Note: the PDK is modified. The flow below ran on ASAP7 with modified .lib files, in which the cells' delays, pin capacitances and power were randomly rescaled. The results are therefore not those of the original ASAP7. The other PDK files (.lef, .gds, wire RC) are unchanged.

File: src/rtl/adq_pkg.sv
// Shared types and defaults for the multi-channel ADC acquisition sequencer.
package adq_pkg;

   typedef enum logic [2:0] {
      IDLE    = 3'd0,
      SELECT  = 3'd1,
      START   = 3'd2,
      CONVERT = 3'd3,
      STORE   = 3'd4,
      NEXT    = 3'd5,
      DONE    = 3'd6,
      ERROR   = 3'd7
   } state_t;

   localparam int DEF_N_CH        = 4;
   localparam int DEF_DATA_W      = 12;
   localparam int DEF_N_SAMPLES   = 16;
   localparam int DEF_TIMEOUT_CYC = 255;

   // Index width that never collapses to zero bits for a single-entry range.
   function automatic int clog2_min1(input int v);
      return (v > 1) ? $clog2(v) : 1;
   endfunction

endpackage

File: src/rtl/adq_timeout_timer.sv
// Conversion watchdog: counts enabled cycles and flags the last permitted one.
module adq_timeout_timer
   import adq_pkg::*;
#(
   parameter int TIMEOUT_CYC = DEF_TIMEOUT_CYC
) (
   input  logic clk,
   input  logic rst,
   input  logic i_clear,
   input  logic i_enable,
   output logic o_expired
);

   localparam int TW = clog2_min1(TIMEOUT_CYC);
   localparam logic [TW-1:0] LAST = TW'(TIMEOUT_CYC - 1);

   logic [TW-1:0] r_cnt;
   logic          w_expired;

   assign w_expired = (r_cnt == LAST);
   assign o_expired = w_expired;

   // Saturates at LAST so a stalled enable can never wrap back to zero.
   always_ff @(posedge clk or negedge rst) begin
      if (!rst) begin
         r_cnt <= '0;
      end else if (i_clear) begin
         r_cnt <= '0;
      end else if (i_enable && !w_expired) begin
         r_cnt <= r_cnt + TW'(1);
      end
   end

endmodule

File: src/rtl/adq_seq.sv
// Round-robin ADC acquisition sequencer: select, convert, store for N_CH x N_SAMPLES.
module adq_seq
   import adq_pkg::*;
#(
   parameter int N_CH        = DEF_N_CH,
   parameter int DATA_W      = DEF_DATA_W,
   parameter int N_SAMPLES   = DEF_N_SAMPLES,
   parameter int TIMEOUT_CYC = DEF_TIMEOUT_CYC,
   localparam int CH_W       = clog2_min1(N_CH),
   localparam int SMP_W      = $clog2(N_SAMPLES + 1)
) (
   input  logic              clk,
   input  logic              rst,
   input  logic              init,
   input  logic              abort,
   input  logic              eoc,
   input  logic [DATA_W-1:0] adc_data,
   output logic              soc,
   output logic [CH_W-1:0]   ch_sel,
   output logic              wr_en,
   output logic [DATA_W-1:0] wr_data,
   output logic [CH_W-1:0]   wr_ch,
   input  logic              wr_ready,
   output logic              busy,
   output logic              done,
   output logic              timeout_err,
   output logic [SMP_W-1:0]  round_cnt,
   output logic [2:0]        state
);

   state_t            r_state, w_next;
   logic [CH_W-1:0]   r_ch_sel, r_wr_ch;
   logic [SMP_W-1:0]  r_round;
   logic [DATA_W-1:0] r_wr_data;
   logic              w_busy, w_expired, w_last_ch, w_last_round, w_start;

   assign w_busy       = !(r_state inside {IDLE, DONE, ERROR});
   assign w_last_ch    = (r_ch_sel == CH_W'(N_CH - 1));
   assign w_last_round = ((r_round + SMP_W'(1)) == SMP_W'(N_SAMPLES));
   assign w_start      = !w_busy && init;

   adq_timeout_timer #(
      .TIMEOUT_CYC (TIMEOUT_CYC)
   ) u_timer (
      .clk       (clk),
      .rst       (rst),
      .i_clear   (r_state == START),
      .i_enable  ((r_state == CONVERT) && !eoc),
      .o_expired (w_expired)
   );

   always_ff @(posedge clk or negedge rst) begin
      if (!rst) begin
         r_state <= IDLE;
      end else begin
         r_state <= w_next;
      end
   end

   always_comb begin
      w_next = r_state;
      case (r_state)
         IDLE, DONE, ERROR: if (init) w_next = SELECT;
         SELECT:            w_next = START;
         START:             w_next = CONVERT;
         CONVERT: begin
            // A conversion finishing on the final allowed cycle still counts.
            if (eoc)            w_next = STORE;
            else if (w_expired) w_next = ERROR;
         end
         STORE:             if (wr_ready) w_next = NEXT;
         NEXT:              w_next = (w_last_ch && w_last_round) ? DONE : SELECT;
         default:           w_next = IDLE;
      endcase
      if (abort && w_busy) w_next = IDLE;
   end

   always_ff @(posedge clk or negedge rst) begin
      if (!rst) begin
         r_ch_sel  <= '0;
         r_round   <= '0;
         r_wr_data <= '0;
         r_wr_ch   <= '0;
      end else if (w_start) begin
         r_ch_sel <= '0;
         r_round  <= '0;
      end else if (!abort) begin
         if ((r_state == CONVERT) && eoc) begin
            r_wr_data <= adc_data;
            r_wr_ch   <= r_ch_sel;
         end
         if (r_state == NEXT) begin
            if (w_last_ch) begin
               r_ch_sel <= '0;
               r_round  <= r_round + SMP_W'(1);
            end else begin
               r_ch_sel <= r_ch_sel + CH_W'(1);
            end
         end
      end
   end

   // Abort masks the strobes in its own cycle so no half-finished handshake escapes.
   assign soc         = (r_state == START) && !abort;
   assign wr_en       = (r_state == STORE) && !abort;
   assign busy        = w_busy;
   assign done        = (r_state == DONE);
   assign timeout_err = (r_state == ERROR);
   assign ch_sel      = r_ch_sel;
   assign wr_data     = r_wr_data;
   assign wr_ch       = r_wr_ch;
   assign round_cnt   = r_round;
   assign state       = r_state;

endmodule

File: config.mk
export PLATFORM = asap7
export DESIGN_NAME = adq_seq
export DESIGN_NICKNAME = d
export VERILOG_FILES = /design/src/rtl/adq_pkg.sv /design/src/rtl/adq_timeout_timer.sv /design/src/rtl/adq_seq.sv
export SDC_FILE = /design/constraint.sdc
export NUM_CORES = 1
export LEC_CHECK = 0
export BUFFER_PORTS_ARGS = -buffer_cell BUFx2_ASAP7_75t_R
export CAP_MARGIN = 10
export CORE_AREA = 2.5 2.5 10.1 10.3
export CORNER = WC
export DETAILED_ROUTE_END_ITERATION = 6
export DIE_AREA = 0 0 12.6 12.8
export PLACE_DENSITY = 0.75
export SETUP_SLACK_MARGIN = 2.0
export SYNTH_ARGS = -nofsm -noshare
export SYNTH_HDL_FRONTEND = slang
export SYNTH_SLANG_ARGS = --single-unit
export WC_NLDM_LIB_FILES = /design/modified/asap7sc7p5t_AO_RVT_SS_nldm_211120.lib /design/modified/asap7sc7p5t_INVBUF_RVT_SS_nldm_220122.lib /design/modified/asap7sc7p5t_OA_RVT_SS_nldm_211120.lib /design/modified/asap7sc7p5t_SIMPLE_RVT_SS_nldm_211120.lib /design/modified/asap7sc7p5t_SEQ_RVT_SS_nldm_220123.lib
File: constraint.sdc
# times in ps, capacitances in fF
create_clock -name clk -period 513 [get_ports clk]
set_input_delay 25.65 -clock clk [delete_from_list [all_inputs] [get_ports clk]]
set_output_delay 25.65 -clock clk [all_outputs]
set_load 10 [all_outputs]
File: asap7_excerpts/config.mk
# From asap7/config.mk (excerpt)
# The design's config.mk overrides what is set with ?=.
export DONT_USE_CELLS          = *x1p*_ASAP7* *xp*_ASAP7*
export DONT_USE_CELLS          += SDF* ICG*
export IO_PLACER_H             ?= M4
export IO_PLACER_V             ?= M5
export MIN_ROUTING_LAYER       ?= M2
export MIN_CLK_ROUTING_LAYER   ?= M4
export MAX_ROUTING_LAYER       ?= M7
File: asap7_excerpts/tech.lef
# From asap7/lef/asap7_tech_1x_201209.lef (excerpt)
LAYER M2
  TYPE ROUTING ;
  DIRECTION HORIZONTAL ;
  WIDTH 0.018 ;
  PITCH 0.045 0.036 ;
END M2
LAYER M3
  TYPE ROUTING ;
  DIRECTION VERTICAL ;
  PITCH 0.036 ;
  WIDTH 0.018 ;
END M3
LAYER M4
  TYPE ROUTING ;
  DIRECTION HORIZONTAL ;
  PITCH 0.048 ;
  WIDTH 0.024 ;
END M4
LAYER M5
  TYPE ROUTING ;
  DIRECTION VERTICAL ;
  PITCH 0.048 ;
  WIDTH 0.024 ;
END M5
LAYER M6
  TYPE ROUTING ;
  DIRECTION HORIZONTAL ;
  PITCH 0.064 ;
  WIDTH 0.032 ;
END M6
LAYER M7
  TYPE ROUTING ;
  DIRECTION VERTICAL ;
  PITCH 0.064 ;
  WIDTH 0.032 ;
  TYPE ROUTING ;
  DIRECTION VERTICAL ;
END M7
# From asap7/lef/asap7sc7p5t_28_R_1x_220121a.lef (excerpt)
SITE asap7sc7p5t
  CLASS CORE ;
  SIZE 0.054 BY 0.270 ;
END asap7sc7p5t
File: asap7_excerpts/setRC.tcl
# From asap7/setRC.tcl (excerpt)
# Resistance in kohm and capacitance in fF, per um of wire. Final timing uses extracted values instead.
set_layer_rc -layer M2 -resistance 4.62311E-02 -capacitance 1.84542E-01
set_layer_rc -layer M3 -resistance 3.63251E-02 -capacitance 1.53955E-01
set_layer_rc -layer M4 -resistance 2.03083E-02 -capacitance 1.89434E-01
set_layer_rc -layer M5 -resistance 1.93005E-02 -capacitance 1.71593E-01
set_layer_rc -layer M6 -resistance 1.18619E-02 -capacitance 1.76146E-01
set_layer_rc -layer M7 -resistance 1.25311E-02 -capacitance 1.47030E-01
set_wire_rc -signal -resistance 3.23151E-02 -capacitance 1.73323E-01
set_wire_rc -clock -resistance 5.13971E-02 -capacitance 1.44549E-01
File: asap7_excerpts/modified/cells.lib
/* modified .lib: these are not the original PDK's values */
/* Excerpt of the modified library that the flow read. It holds, for a selection of cell families,
   the type with the most total area after synthesis of run 1. It also covers part of the worst
   setup path after layout of run 1. Delay tables are given for some arcs of that path, cut to the
   rows and columns near its slews and loads. Where several tables fit an arc's edges, the slowest
   sets its delay; tables that set no delay on this path are left out. Further tables are examples,
   with their first few index points only. Units and nominal conditions, the same in each file, are
   given once. Other cells, attributes and tables are omitted. */
/* /design/modified/asap7sc7p5t_AO_RVT_SS_nldm_211120.lib (modified) */
library (asap7sc7p5t_AO_RVT_SS_nldm_211120) {
  delay_model : table_lookup;
  capacitive_load_unit (1,ff);
  leakage_power_unit : "1pW";
  time_unit : "1ps";
  voltage_unit : "1V";
  nom_voltage : 0.63;
  lu_table_template (delay_template_7x7_x1) {
    variable_1 : input_net_transition;
    variable_2 : total_output_net_capacitance;
  }
  cell (AO21x1_ASAP7_75t_R) {
    area : 0.08748;
    leakage_power () {
      value : 1212.63;
    }
    pin (Y) {
      direction : output;
      function : "(A1 * A2) + (B)";
    }
    pin (A1) {
      direction : input;
      capacitance : 0.452765;
      rise_capacitance : 0.452765;
      fall_capacitance : 0.446213;
    }
    pin (A2) {
      direction : input;
      capacitance : 0.464862;
      rise_capacitance : 0.464652;
      fall_capacitance : 0.464862;
    }
    pin (B) {
      direction : input;
      capacitance : 0.465644;
      rise_capacitance : 0.4623;
      fall_capacitance : 0.465644;
    }
  }
  cell (AOI21x1_ASAP7_75t_R) {
    area : 0.11664;
    pin (Y) {
      direction : output;
      function : "(!A1 * !B) + (!A2 * !B)";
      timing () {
        related_pin : "B";
        timing_sense : negative_unate;
        timing_type : combinational;
        when : "(A1 * !A2)";
        cell_rise (delay_template_7x7_x1) {
          index_1 ("20, 40");
          index_2 ("1.44, 2.88");
          values ( \
            "20.0778, 27.8103", \
            "25.1964, 33.0225" \
          );
        }
      }
    }
    pin (A1) {
      direction : input;
      capacitance : 0.905916;
      rise_capacitance : 0.898313;
      fall_capacitance : 0.905916;
    }
    pin (A2) {
      direction : input;
      capacitance : 0.77911;
      rise_capacitance : 0.77911;
      fall_capacitance : 0.777131;
    }
    pin (B) {
      direction : input;
      capacitance : 0.938388;
      rise_capacitance : 0.938388;
      fall_capacitance : 0.936531;
    }
  }
}
/* /design/modified/asap7sc7p5t_INVBUF_RVT_SS_nldm_220122.lib (modified) */
library (asap7sc7p5t_INVBUF_RVT_SS_nldm_211120) {
  lu_table_template (delay_template_7x7_x1) {
    variable_1 : input_net_transition;
    variable_2 : total_output_net_capacitance;
  }
  cell (BUFx2_ASAP7_75t_R) {
    area : 0.0729;
    leakage_power () {
      value : 1357.85;
    }
    pin (Y) {
      direction : output;
      function : "A";
      timing () {
        related_pin : "A";
        timing_sense : positive_unate;
        timing_type : combinational;
        cell_rise (delay_template_7x7_x1) {
          index_1 ("20, 40, 80");
          index_2 ("5.76, 11.52, 23.04");
          values ( \
            "29.1459, 41.2945, 65.3452", \
            "33.5884, 45.6824, 69.7391", \
            "40.3922, 52.5715, 76.5492" \
          );
        }
      }
    }
    pin (A) {
      direction : input;
      capacitance : 0.491305;
      rise_capacitance : 0.491305;
      fall_capacitance : 0.491184;
    }
  }
  cell (INVx1_ASAP7_75t_R) {
    area : 0.04374;
    leakage_power () {
      value : 728.373;
    }
    pin (Y) {
      direction : output;
      function : "!A";
      timing () {
        related_pin : "A";
        timing_sense : negative_unate;
        timing_type : combinational;
        cell_rise (delay_template_7x7_x1) {
          index_1 ("5, 10");
          index_2 ("0.72, 1.44");
          values ( \
            "5.16674, 7.60412", \
            "6.08686, 8.54105" \
          );
        }
      }
    }
    pin (A) {
      direction : input;
      capacitance : 0.688732;
      rise_capacitance : 0.688732;
      fall_capacitance : 0.687953;
    }
  }
}
/* /design/modified/asap7sc7p5t_OA_RVT_SS_nldm_211120.lib (modified) */
library (asap7sc7p5t_OA_RVT_SS_nldm_211120) {
  lu_table_template (delay_template_7x7_x1) {
    variable_1 : input_net_transition;
    variable_2 : total_output_net_capacitance;
  }
  power_lut_template (power_template_7x7_x1) {
    variable_1 : input_transition_time;
    variable_2 : total_output_net_capacitance;
  }
  cell (OA21x2_ASAP7_75t_R) {
    area : 0.10206;
    leakage_power () {
      value : 2495.68;
    }
    pin (Y) {
      direction : output;
      function : "(A1 * B) + (A2 * B)";
      timing () {
        related_pin : "A1";
        timing_sense : positive_unate;
        timing_type : combinational;
        cell_rise (delay_template_7x7_x1) {
          index_1 ("5, 10");
          index_2 ("1.44, 2.88, 5.76");
          values ( \
            "22.044, 26.2796, 33.6724", \
            "23.1617, 27.4032, 34.7984" \
          );
        }
      }
      internal_power () {
        related_pin : "B";
        when : "(!A1 * A2)";
        rise_power (power_template_7x7_x1) {
          index_1 ("5, 10");
          index_2 ("1.44, 2.88, 5.76");
          values ( \
            "0.154172, 0.160945, 0.167255", \
            "0.152015, 0.158549, 0.164968" \
          );
        }
      }
    }
    pin (A1) {
      direction : input;
      capacitance : 0.441184;
      rise_capacitance : 0.437165;
      fall_capacitance : 0.441184;
    }
    pin (A2) {
      direction : input;
      capacitance : 0.466915;
      rise_capacitance : 0.466915;
      fall_capacitance : 0.466245;
    }
    pin (B) {
      direction : input;
      capacitance : 0.457183;
      rise_capacitance : 0.457183;
      fall_capacitance : 0.45197;
    }
  }
}
/* /design/modified/asap7sc7p5t_SIMPLE_RVT_SS_nldm_211120.lib (modified) */
library (asap7sc7p5t_SIMPLE_RVT_SS_nldm_211120) {
  lu_table_template (delay_template_7x7_x1) {
    variable_1 : input_net_transition;
    variable_2 : total_output_net_capacitance;
  }
  power_lut_template (power_template_7x7_x1) {
    variable_1 : input_transition_time;
    variable_2 : total_output_net_capacitance;
  }
  cell (AND3x1_ASAP7_75t_R) {
    area : 0.08748;
    leakage_power () {
      value : 1010.23;
    }
    pin (Y) {
      direction : output;
      function : "(A * B * C)";
      timing () {
        related_pin : "A";
        timing_sense : positive_unate;
        timing_type : combinational;
        cell_rise (delay_template_7x7_x1) {
          index_1 ("5, 10, 20");
          index_2 ("0.72, 1.44");
          values ( \
            "24.9195, 29.4527", \
            "25.8601, 30.3666", \
            "28.0163, 32.536" \
          );
        }
      }
    }
    pin (A) {
      direction : input;
      capacitance : 0.455394;
      rise_capacitance : 0.454048;
      fall_capacitance : 0.455394;
    }
    pin (B) {
      direction : input;
      capacitance : 0.42424;
      rise_capacitance : 0.42424;
      fall_capacitance : 0.416647;
    }
    pin (C) {
      direction : input;
      capacitance : 0.423585;
      rise_capacitance : 0.423585;
      fall_capacitance : 0.414524;
    }
  }
  cell (NAND2x1_ASAP7_75t_R) {
    area : 0.08748;
    leakage_power () {
      value : 754.726;
    }
    pin (Y) {
      direction : output;
      function : "(!A) + (!B)";
      timing () {
        related_pin : "A";
        timing_sense : negative_unate;
        timing_type : combinational;
        cell_rise (delay_template_7x7_x1) {
          index_1 ("5, 10, 20");
          index_2 ("0.72, 1.44, 2.88");
          values ( \
            "7.85002, 10.3392, 15.2125", \
            "8.71229, 11.2228, 16.1164", \
            "10.5675, 13.0628, 17.9566" \
          );
        }
      }
      internal_power () {
        related_pin : "B";
        rise_power (power_template_7x7_x1) {
          index_1 ("5, 10, 20");
          index_2 ("0.72, 1.44, 2.88");
          values ( \
            "0.159479, 0.164467, 0.168096", \
            "0.152929, 0.159175, 0.163501", \
            "0.147843, 0.151212, 0.157519" \
          );
        }
      }
    }
    pin (A) {
      direction : input;
      capacitance : 1.03589;
      rise_capacitance : 1.03589;
      fall_capacitance : 0.99951;
    }
    pin (B) {
      direction : input;
      capacitance : 1.03538;
      rise_capacitance : 1.03527;
      fall_capacitance : 1.03538;
    }
  }
  cell (NOR2x1_ASAP7_75t_R) {
    area : 0.08748;
    leakage_power () {
      value : 1000.87;
    }
    pin (Y) {
      direction : output;
      function : "(!A * !B)";
      timing () {
        related_pin : "A";
        timing_sense : negative_unate;
        timing_type : combinational;
        cell_fall (delay_template_7x7_x1) {
          index_1 ("80, 160");
          index_2 ("2.88, 5.76, 11.52");
          values ( \
            "33.4535, 44.555, 63.4761", \
            "46.5923, 61.6574, 84.5798" \
          );
        }
      }
    }
    pin (A) {
      direction : input;
      capacitance : 0.959009;
      rise_capacitance : 0.931354;
      fall_capacitance : 0.959009;
    }
    pin (B) {
      direction : input;
      capacitance : 0.974767;
      rise_capacitance : 0.974767;
      fall_capacitance : 0.97301;
    }
  }
  cell (OR5x1_ASAP7_75t_R) {
    area : 0.11664;
    leakage_power () {
      value : 619.801;
    }
    pin (Y) {
      direction : output;
      function : "(A) + (B) + (C) + (D) + (E)";
      timing () {
        related_pin : "A";
        timing_sense : positive_unate;
        timing_type : combinational;
        cell_rise (delay_template_7x7_x1) {
          index_1 ("5, 10");
          index_2 ("0.72, 1.44");
          values ( \
            "12.3468, 14.9947", \
            "13.2814, 15.9317" \
          );
        }
      }
    }
    pin (A) {
      direction : input;
      capacitance : 0.42026;
      rise_capacitance : 0.42026;
      fall_capacitance : 0.418449;
    }
    pin (B) {
      direction : input;
      capacitance : 0.378223;
      rise_capacitance : 0.372798;
      fall_capacitance : 0.378223;
    }
    pin (C) {
      direction : input;
      capacitance : 0.376879;
      rise_capacitance : 0.369816;
      fall_capacitance : 0.376879;
    }
    pin (D) {
      direction : input;
      capacitance : 0.377992;
      rise_capacitance : 0.369673;
      fall_capacitance : 0.377992;
    }
    pin (E) {
      direction : input;
      capacitance : 0.410353;
      rise_capacitance : 0.401174;
      fall_capacitance : 0.410353;
    }
  }
  cell (TIEHIx1_ASAP7_75t_R) {
    area : 0.04374;
    leakage_power () {
      value : 1.10595;
    }
    pin (H) {
      direction : output;
      function : "1";
    }
  }
  cell (XNOR2x2_ASAP7_75t_R) {
    area : 0.16038;
    leakage_power () {
      value : 2361.57;
    }
    pin (Y) {
      direction : output;
      function : "(A * B) + (!A * !B)";
      timing () {
        related_pin : "A";
        timing_sense : positive_unate;
        timing_type : combinational;
        when : "B";
        cell_rise (delay_template_7x7_x1) {
          index_1 ("5, 10, 20");
          index_2 ("1.44, 2.88, 5.76");
          values ( \
            "22.8804, 27.103, 34.3989", \
            "23.8299, 28.054, 35.3506", \
            "25.7014, 29.9178, 37.2166" \
          );
        }
      }
    }
    pin (A) {
      direction : input;
      capacitance : 0.748819;
      rise_capacitance : 0.748143;
      fall_capacitance : 0.748819;
    }
    pin (B) {
      direction : input;
      capacitance : 0.712797;
      rise_capacitance : 0.712797;
      fall_capacitance : 0.642128;
    }
  }
}
/* /design/modified/asap7sc7p5t_SEQ_RVT_SS_nldm_220123.lib (modified) */
library (asap7sc7p5t_SEQ_RVT_SS_nldm_220123) {
  lu_table_template (delay_template_7x7) {
    variable_1 : input_net_transition;
    variable_2 : total_output_net_capacitance;
  }
  power_lut_template (passive_power_template_7x1) {
    variable_1 : input_transition_time;
  }
  cell (DFFASRHQNx1_ASAP7_75t_R) {
    area : 0.37908;
    leakage_power () {
      value : 4925.4;
    }
    pin (QN) {
      direction : output;
      function : "IQN";
      timing () {
        related_pin : "CLK";
        timing_sense : non_unate;
        timing_type : rising_edge;
        cell_rise (delay_template_7x7) {
          index_1 ("10, 20, 40, 80");
          index_2 ("2.88, 5.76, 11.52");
          values ( \
            "56.36, 69.0789, 91.1926", \
            "58.4848, 71.2038, 93.3153", \
            "62.4287, 75.1522, 97.299", \
            "68.6428, 81.3664, 103.507" \
          );
        }
      }
    }
    pin (CLK) {
      direction : input;
      capacitance : 0.468701;
      rise_capacitance : 0.468701;
      fall_capacitance : 0.468068;
      internal_power () {
        when : "(!D * !RESETN * !SETN * !QN)";
        rise_power (passive_power_template_7x1) {
          index_1 ("5, 10, 20");
          values ( \
            "0.263212, 0.261263, 0.258175" \
          );
        }
      }
    }
    pin (D) {
      direction : input;
      capacitance : 0.570036;
      rise_capacitance : 0.570036;
      fall_capacitance : 0.563428;
    }
    pin (RESETN) {
      direction : input;
      capacitance : 0.760347;
      rise_capacitance : 0.760347;
      fall_capacitance : 0.757151;
    }
    pin (SETN) {
      direction : input;
      capacitance : 1.10852;
      rise_capacitance : 1.10852;
      fall_capacitance : 1.10797;
    }
    ff (IQN,IQNN) {
      clear : "!SETN";
      clocked_on : "CLK";
      next_state : "!D";
      preset : "!RESETN";
    }
  }
}
# results with the modified .lib
The excerpt's cells in the synthesized netlist of run 1.
Instances and area: DFFASRHQNx1 (number 32, area 12.131 um2); NAND2x1 (number 22, area 1.925 um2); OA21x2 (number 16, area 1.633 um2); INVx1 (number 30, area 1.312 um2); AND3x1 (number 13, area 1.137 um2); OR5x1 (number 5, area 0.583 um2); XNOR2x2 (number 3, area 0.481 um2); AO21x1 (number 5, area 0.437 um2); BUFx2 (number 6, area 0.437 um2); NOR2x1 (number 4, area 0.350 um2); AOI21x1 (number 2, area 0.233 um2); TIEHIx1 (number 1, area 0.044 um2); other types (16) (number 39, area 4.476 um2); all cells (number 178, area 25.180 um2).

Cell delays on the worst setup path of the routed design of run 1. Extracted parasitics: loads include the wires, and delays are computed at the effective capacitance, not at the whole load.

Path kind: flip-flop to output port. Launch clock arrival: 47.6 ps.

Arcs: DFFASRHQNx1 (timing arc CLK -> QN, edge in and out rise -> rise, input wire delay 0.0 ps, slew at the input 33.3 ps, output load 11.01 fF, arc delay 93.3 ps, output arrival 140.9 ps); NOR2x1 (timing arc A -> Y, edge in and out rise -> fall, input wire delay 0.6 ps, slew at the input 102.8 ps, output load 3.11 fF, arc delay 38.1 ps, output arrival 179.6 ps); AOI21x1 (timing arc B -> Y, edge in and out fall -> rise, input wire delay 0.1 ps, slew at the input 39.5 ps, output load 2.34 fF, arc delay 29.9 ps, output arrival 209.6 ps); BUFx2 (timing arc A -> Y, edge in and out rise -> rise, input wire delay 0.2 ps, slew at the input 44.6 ps, output load 10.24 fF, arc delay 43.0 ps, output arrival 252.8 ps).

Data arrival time: 254.1 ps. Required time: 487.4 ps. Path slack: 233.2 ps.

# results with the modified .lib
==> results of run 1 <==
## worst max-delay path: cells and delay by family, from the launching register on
kind,cells,cell delay [ps]
AND/OR/NAND/NOR,1,38
flip-flops,1,93
buffers and inverters,1,43
AO/OA/AOI/OAI,1,30
## flip-flops by register name, summed over array words and instances, names as in the netlist
name	cells
ch_sel	2
round_cnt	5
state	3
u_timer.r_cnt	8
wr_ch	2
wr_data	12
## power breakdown
part           leakage (nW)  total [mW]  switching [mW]  internal [mW]
combinational           182       0.169           0.111         0.0579
clock                  5.89      0.0298          0.0211        0.00877
sequential             88.4       0.114          0.0208         0.0932
## worst max-delay path by stage
stage | cells after the start | to | start
after floorplan | 6 | ch_sel[0] | state[1]
after global placement | 5 | state[2] | state[2]
final | 3 | busy | state[2]
after CTS | 3 | busy | state[2]
after detailed placement | 5 | state[2] | state[2]
after global routing | 3 | busy | state[2]
## stage by stage
stage / hold WS [ps] / setup slack (ps) / instances
5_1_grt: 3.72 / 223 / 320
6_report: 3.80 / 233 / 320
3_3_place_gp: 55.0 / 245 / 300
3_5_place_dp: 55.1 / 242 / 300
4_1_cts: 0.0411 / 233 / 309
2_1_floorplan: 9.55 / 237 / 209
## metal layers
layer / global-route usage, % / wire length, µm / part of all wire, % / vias up
M7: 0 / 0 / 0 / -
M6: 0 / 0 / 0 / 0
M5: 2.63 / 41 / 7.8 / 0
M4: 2.18 / 56 / 11 / 35
M3: 5.95 / 227 / 43 / 104
M2: 8.12 / 198 / 38 / 969
M1: - / - / - / 707
## cells in the final DEF (no fill, tap or decap), types with 2 or more instances in the layout
master / n
BUFx2: 64
DFFASRHQNx1: 32
TIEHIx1: 32
INVx1: 30
NAND2x1: 22
OA21x2: 16
AND3x1: 13
AND2x2: 9
OR3x1: 5
OR5x1: 5
AO21x1: 5
NOR2x1: 4
OR2x2: 4
XNOR2x2: 3
OR4x1: 3
XOR2x2: 3
AOI21x1: 2
OA211x2: 2
OAI21x1: 2
OR4x2: 2
## kinds of logic (layout without fill, tap and decap cells)
| kind of cell | after synthesis | in the layout |
|---|---|---|
| compound gates | 29 | 29 |
| xor+xnor | 6 | 6 |
| other cells | 1 | 32 |
| simple gates | 68 | 68 |
| buf+inv | 42 | 97 |
| flops | 32 | 32 |
## area by class of cell
type,count,share of cell area (%)
multi-input combinational,103,32.6
tie,32,4.41
sequential,32,38.2
clock inverter,2,0.413
timing repair buffer,58,13.3
tap,56,5.14
inverter,31,4.59
clock buffer,6,1.38
## repair_timing
action | 4_1_cts | 5_1_grt
hold buffers | 1 | 11
setup buffers | 0 | 0
hold endpoints to repair | 1 | 11
resized for setup | 0 | 0
==> results.yml, run 1 <==
min_path:
  min_from: "init"
  hold_depth: 4
  hold-path-endpoint: "state[2]"
  worstHoldPathType: "input port to register"
cells_and_area:
  num-fill-cells: 328
  n_antenna_cell: 0
  seq_area_um2: 12.1
  fin_area_um2: 31.8
  multi_input_area_um2: 10.4
  fin_util_pct: 55.6
  area_delta_synth_final_pct: 26.2
  layout.nets: 281
  drive_gt1_share_pct: 40.5
sta:
  setup_violations: 0
  hold_violations: 0
  tns_ps: 0
  slew_violations: 0
  fin_crit_sh_pct: 54.5
  layout_min_cycle_time_ps: 280
  maxSlewHeadroom_pct: 38.1
  tightest_slew_ps: 198
  fmax_mhz: 3570
  skew_ps: 5.12
  rsz0062_at_grt: "false"
outcome:
  status: "completed"
placement:
  dpl_cell_area_um2: 30.3
  dp_hpwl_um: 397
  numPortBuffers: 46
  gp_congestion: 0.541
detailed_routing:
  wl_um: 524
  vias_per_cell: 5.67
  vias: 1815
  wire_per_inst_um: 1.64
  drtIter0Drc: 64
  drtAntennaViolNets: 0
  route.detailed.drc: 0
  first_pass_iters: 2
grt:
  overflow: 0
  grt_pass1_wl_um: 794
  grt_pass1_vias: 1575
  grt_max_degree: 33
  track_usage_pct: 3.78
yosys:
  ys_seq_area_share_pct: 48.2
  synth_area_um2: 25.2
  synth_commonest_cells: "DFFASRHQNx1, INVx1, NAND2x1"
  syn_avg_cell_area_um2: 0.141
  ys_warn_count: 1
  ys_ff_latch: 32
  synth_simple_gate_area_share_pct: 24.9
  netlist.area_leader.share_pct: 48.2
  synth_top_area_cell: "DFFASRHQNx1"
  ys.flop_type: "DFFASRHQNx1"
  synthTopCellsByArea: "DFFASRHQNx1, NAND2x1, OA21x2"
  synthCells: 178
  synthDistinctLibCells: 28
  synth_most_common_cell: "DFFASRHQNx1"
  synthAdderAreaFrac_pct: 0
  synth_xor_xnor_area_share_pct: 3.82
  async_flop_share_pct: 100
  synth_comb_area_leader: "simple AND/OR/NAND/NOR gates"
  synth-compound-area-share_pct: 12.4
clocking:
  cts_tree: "built"
  numCtsBuffers: 5
  clock_latency_ps: 48
  cts.sinks: 32
  clockBufferDepth: 2
  clk_pin_slew_ps: 33
  clockRootBuffer: "BUFx2"
  htreeDepth: 2
power_and_ir_drop:
  ir_worst_vdd_v: 0.00218
  p_per_area_nw_per_um2: 9860
  power.total_mw: 0.313
  p_leak_nw: 277
setup_path:
  worst_r2r_startpoint: "state[2]"
  crit_path_end_kind: "output port"
  cp-start-kind: "register"
  ff2ff_path_depth: 4
  crit_fanout: 9
  r2r_slack_ps: 237
  cpPeakStageDelay_ps: 93
  required_ps: 487
  reg2reg_to: "wr_data[1]"
  path_class: "register to output port"
  critPathSlowestCell: "DFFASRHQNx1"
  arrival_ps: 254
  path_cells: "NOR2x1 > AOI21x1 > BUFx2"
die:
  fp.dieH_um: 12.8
  io_pins: 47
  design.core.area_um2: 57.2
  die_width_um: 12.6
  rows: 28
  initial_utilization_pct: 44.1
  die_area_um2: 161
flow_run:
  max-cap-violations: 0
(Power assumes the default switching activity.)
==> run 2, diff against run 1 <==
- PLACE_DENSITY: 0.75 -> 0.77
- clock period: 513 -> 240 ps (I/O delays scaled with it)
# results with the modified .lib
==> run 2 against run 1 <==
Net effect:
- clock-buffer cell count unchanged
- first-iteration DRC count increased by 4.7%
- clock power increased to 3.0 times the previous value
- core utilization increased by 6.1 points
- combinational power increased to 2.5 times the previous value
- flip-flop and latch count unchanged
- worst hold slack got worse by 0.81 ps
- via count increased by 7.1%
- clock skew decreased by 0.093 ps
- cell count increased by 9.7%
==> results.yml, run 2 (synthesized netlist as in run 1, its figures left out) <==
clocking:
  clockBufferDepth: 2
  htreeDepth: 2
  clk_pin_slew_ps: 35
  clockRootBuffer: "BUFx2"
  cts.sinks: 32
  numCtsBuffers: 5
  cts_tree: "built"
  clock_latency_ps: 48
power_and_ir_drop:
  p_per_area_nw_per_um2: 21000
  p_leak_nw: 334
  swShare_pct: 46.1
  ir_worst_vdd_v: 0.00435
  p_seq_share_pct: 30.7
  pwr-share-comb_pct: 57.2
  p_clk_share_pct: 12.2
  p_int_mw: 0.399
  p_switching_mw: 0.342
setup_path:
  cp-start-kind: "register"
  path_class: "register to register"
  path_cells: "OR4x1 > OR5x1 > AO222x2 > OR5x1 > NAND2x1"
  crit_path_end_kind: "register"
  r2r_slack_ps: 1
  critPathSlowestCell: "AO222x2"
  setup.worst_path.start: "u_timer.r_cnt[1]"
  cpPeakStageDelay_ps: 56
  worst_r2r_startpoint: "u_timer.r_cnt[1]"
  ff2ff_path_depth: 5
  required_ps: 271
  crit_top_cell: "OR5x1"
  crit_fanout: 3
  arrival_ps: 270
detailed_routing:
  drtAntennaViolNets: 0
  vias_per_cell: 5.54
  vias: 1943
  first_pass_iters: 2
  drtIter0Drc: 67
  wl_um: 559
  wire_per_inst_um: 1.59
  route.detailed.drc: 0
cells_and_area:
  largest_reg_flops: 12
  n_antenna_cell: 0
  finalNonFillerCells: 351
  fin_util_pct: 61.7
  seq_area_um2: 12.1
  drive_gt1_share_pct: 47.8
  final_cell_mix: "BUFx2, DFFASRHQNx1, TIEHIx1"
  multi_input_area_um2: 10.5
  num-fill-cells: 298
  fin_area_um2: 35.2
  layout_commonest_cell: "BUFx2"
  layout.nets: 312
  area_delta_synth_final_pct: 40.0
die:
  initial_utilization_pct: 44.1
  die_area_um2: 161
  fp.dieH_um: 12.8
  io_pins: 47
  die_width_um: 12.6
  design.core.area_um2: 57.2
  rows: 28
sta:
  maxSlewHeadroom_pct: 53.3
  setup_violations: 0
  slew_violations: 0
  fmax_mhz: 4190
  rsz0062_at_grt: "true"
  tightest_slew_ps: 150
  skew_ps: 5.03
  fin_crit_sh_pct: 99.5
  hold_violations: 0
  layout_min_cycle_time_ps: 239
grt:
  grt_pass1_vias: 1868
  grt.m2_usage_pct: 8.84
  use_m3_pct: 8.03
  top_usage_layer: "M2"
  use_m4_pct: 2.01
  overflow: 0
  grt_pass1_wl_um: 890
  track_usage_pct: 4.21
  grt_max_degree: 33
placement:
  dpl_cell_area_um2: 32.0
  dp_hpwl_um: 432
  placedCellCount: 315
  gp_congestion: 0.530
  numPortBuffers: 46
min_path:
  min_from: "init"
  worstHoldPathType: "input port to register"
  hold_depth: 5
outcome:
  status: "completed"
flow_run:
  max-cap-violations: 0
[run 2: cell types whose count changed in the layout (fill, tap and decap cells not counted), sizes merged]
cell	delta
BUF	+31
[run 2: final cells by class]
cell class / instances / share of cell area, %
clock buffer: 6 / 2.28
sequential: 32 / 34.4
inverter: 31 / 4.18
tap: 56 / 4.63
tie: 32 / 3.97
timing repair buffer: 89 / 20.4
multi-input combinational: 103 / 29.7
clock inverter: 2 / 0.372
[run 2: worst paths after layout]
check / to
worst max-delay path: state[2]
worst min-delay path: state[2]
worst max register to register: state[2]
worst min register to register: wr_ch[1]
max in group asynchronous: wr_data[0]
min in group asynchronous: u_timer.r_cnt[0]
[run 2: per-stage QoR]
step | TNS, ps | power (mW) | hold slack (ps) | setup slack (ps)
6_report | 0 | 0.741 | 2.99 | 1.20
5_1_grt | -4.59 | 0.764 | 0.0303 | -4.59
4_1_cts | -1.42 | 0.736 | 1.62 | -1.42
3_5_place_dp | 0 | 0.640 | 41.7 | 0.159
3_3_place_gp | 0 | 0.636 | 41.3 | 3.02
2_1_floorplan | -111 | 0.577 | -4.10 | -26.1
[run 2: timing repair]
item                                   in CTS  in global routing
resized for setup                           5                  3
pin swaps                                   4                  4
hold buffers                               15                  6
endpoints found under the hold margin      28                  6
setup buffers                               3                  4
setup endpoints to repair                   5                  6
[run 2: power groups by stage]
stage / Combinational (mW) / Clock, mW / Sequential (mW)
after floorplan: 0.347 / 0 / 0.230
after global placement: 0.405 / 0 / 0.231
after detailed placement: 0.408 / 0 / 0.232
after CTS: 0.417 / 0.0912 / 0.228
after global routing: 0.439 / 0.0956 / 0.229
final: 0.424 / 0.0900 / 0.227
[run 2: metal layers]
metal	wire length (µm)	up-vias
M1	-	769
M2	213	1029
M3	254	116
M4	63	29
M5	27	0
M6	0	0
M7	0	-
[run 2: worst max-delay path: cells and delay by family (launching register included)]
kind	cells	cell delay [ps]
flops	1	55
simple gates	4	111
compound gates	1	56
==> run 3, diff against run 2 <==
--- a/config.mk
+++ b/config.mk
@@ -12,4 +12,5 @@
 export DETAILED_ROUTE_END_ITERATION = 6
 export DIE_AREA = 0 0 12.6 12.8
+export GPL_TIMING_DRIVEN = 0
 export PLACE_DENSITY = 0.77
 export SETUP_SLACK_MARGIN = 2.0
==> constraint.sdc (replaced) <==
# times in ps, capacitances in fF
create_clock -name clk -period 240 [get_ports clk]
set_input_delay 12 -clock clk [delete_from_list [all_inputs] [get_ports clk]]
set_output_delay 12 -clock clk [all_outputs]
set_load 2 [all_outputs]
# results with the modified .lib
==> run 3 against run 2 <==
Net effect:
- the flow now finishes with violations (setup timing)
- sequential share of layout area decreased by 0.56 points
- wire length increased by 0.89%
- flip-flop and latch count unchanged
- total power decreased by 14%
- clock power about the same
- global-route usage unchanged
- critical path type unchanged
- critical endpoint is now state[0]
==> results.yml, run 3 (synthesized netlist as in run 1, its figures left out) <==
grt:
  grt_pass1_wl_um: 890
  grt_pass1_vias: 1816
  track_usage_pct: 4.21
  grt_max_degree: 33
  overflow: 0
sta:
  skew_ps: 4.82
  setup_violations: 4
  tightest_slew_ps: 152
  fin_crit_sh_pct: 105
  maxSlewHeadroom_pct: 52.6
  hold_violations: 0
  rsz0062_at_grt: "true"
  slew_violations: 0
  tns_ps: -23.4
  layout_min_cycle_time_ps: 251
  fmax_mhz: 3980
  final.setup.worst_slack_ps: -11.1
die:
  die_area_um2: 161
  initial_utilization_pct: 44.1
  design.core.area_um2: 57.2
  io_pins: 47
  die_width_um: 12.6
  fp.dieH_um: 12.8
  rows: 28
cells_and_area:
  finalNonFillerCells: 352
  num-fill-cells: 302
  layout_commonest_cell: "BUFx2"
  layout.nets: 313
  final_cell_mix: "BUFx2, DFFASRHQNx1, TIEHIx1"
  area_delta_synth_final_pct: 42.3
  largest_reg_flops: 12
  drive_gt1_share_pct: 48.3
  n_antenna_cell: 0
placement:
  numPortBuffers: 46
  dp_hpwl_um: 413
  gp_congestion: 0.541
  placedCellCount: 311
outcome:
  violations: "setup timing"
  status: "finished with violations"
clocking:
  cts.sinks: 32
  clockBufferDepth: 2
  clock_latency_ps: 49
  htreeDepth: 2
  clk_pin_slew_ps: 35
  clockRootBuffer: "BUFx2"
  numCtsBuffers: 5
  cts_tree: "built"
setup_path:
  crit_fanout: 3
  required_ps: 271
  path_class: "register to register"
  arrival_ps: 283
  cp-start-kind: "register"
  r2r_slack_ps: -11
  crit_path_end_kind: "register"
detailed_routing:
  first_pass_iters: 3
  route.detailed.drc: 0
  vias_per_cell: 5.56
  wire_per_inst_um: 1.60
  drtAntennaViolNets: 0
  vias: 1958
  wl_um: 564
  drtIter0Drc: 76
power_and_ir_drop:
  p_per_area_nw_per_um2: 17900
  ir_worst_vdd_v: 0.00364
  power.total_mw: 0.640
  p_leak_nw: 338
min_path:
  worstHoldPathType: "input port to register"
flow_run:
  max-cap-violations: 0
## run 3: cell count changes in the layout (fill, tap and decap cells not counted)
cell / previous run / this run
AND2x2: 8 / 7
AND2x4: 1 / 2
BUFx10: 0 / 1
BUFx12: 0 / 1
BUFx12f: 0 / 1
BUFx2: 68 / 73
BUFx3: 20 / 14
BUFx4f: 1 / 0
NOR2x1: 3 / 1
NOR2x2: 1 / 3
OR3x1: 4 / 5
OR3x2: 1 / 0
## run 3: layout make-up
type,count,area (µm²),share of cell area (%)
plain buffers,9,1.21,3.38
clock buffers,6,0.802,2.24
clock inverters,2,0.131,0.366
inverters,31,1.47,4.11
multi-input cells,103,10.6,29.7
flip-flops and latches,32,12.1,33.9
well taps,56,1.63,4.56
tie cells,32,1.40,3.91
repair buffers,81,6.40,17.9
## run 3: layer usage
metal,vias to the layer above,routed length (µm),track usage [%]
M1,771,-,-
M2,1050,215,8.95
M3,105,261,7.99
M4,32,57,2.01
M5,0,31,1.60
M6,0,0,0
M7,-,0,0
## run 3: repair_timing
item	CTS	global route
endpoints found under the hold margin	26	7
setup endpoints to repair	13	14
hold buffers	15	7
pin swaps	9	3
resized for setup	9	9
setup buffers	10	3
## run 3: worst paths after layout
path	startpoint	to	cells past startpoint
worst max-delay path	u_timer.r_cnt[1]	state[0]	6
worst min-delay path	adc_data[11]	wr_data[11]	3
worst max register to register	u_timer.r_cnt[1]	state[0]	6
worst min register to register	wr_data[2]	wr_data[2]	2
max in group asynchronous	rst	wr_data[4]	2
min in group asynchronous	rst	wr_data[9]	2
## run 3: critical path, stage by stage (launching register included)
cell	delay, ps
DFFASRHQNx1	57
OR4x1	34
OR5x1	35
AO222x2	56
NAND2x1	9
OA211x2	27
BUFx3	15
## run 3: power breakdown
group	leakage, nW	switching [mW]	internal [mW]
logic	237	0.144	0.178
registers	88.4	0.0295	0.199
clock network	12.3	0.0469	0.0429
## run 3: through the flow
stage | hold slack (ps) | worst slack [ps] | instance area [µm²] | util (%)
after floorplan | -4.10 | -8.89 | 26.5 | -
after detailed placement | 41.4 | -18.3 | 31.5 | 55.1
final | 3.13 | -11.1 | 35.8 | 62.7
after CTS | 1.25 | -9.67 | 34.6 | 60.6
after global placement | 41.3 | -18.9 | 31.5 | 55.1
after global routing | 0.185 | -17.5 | 35.8 | 62.7
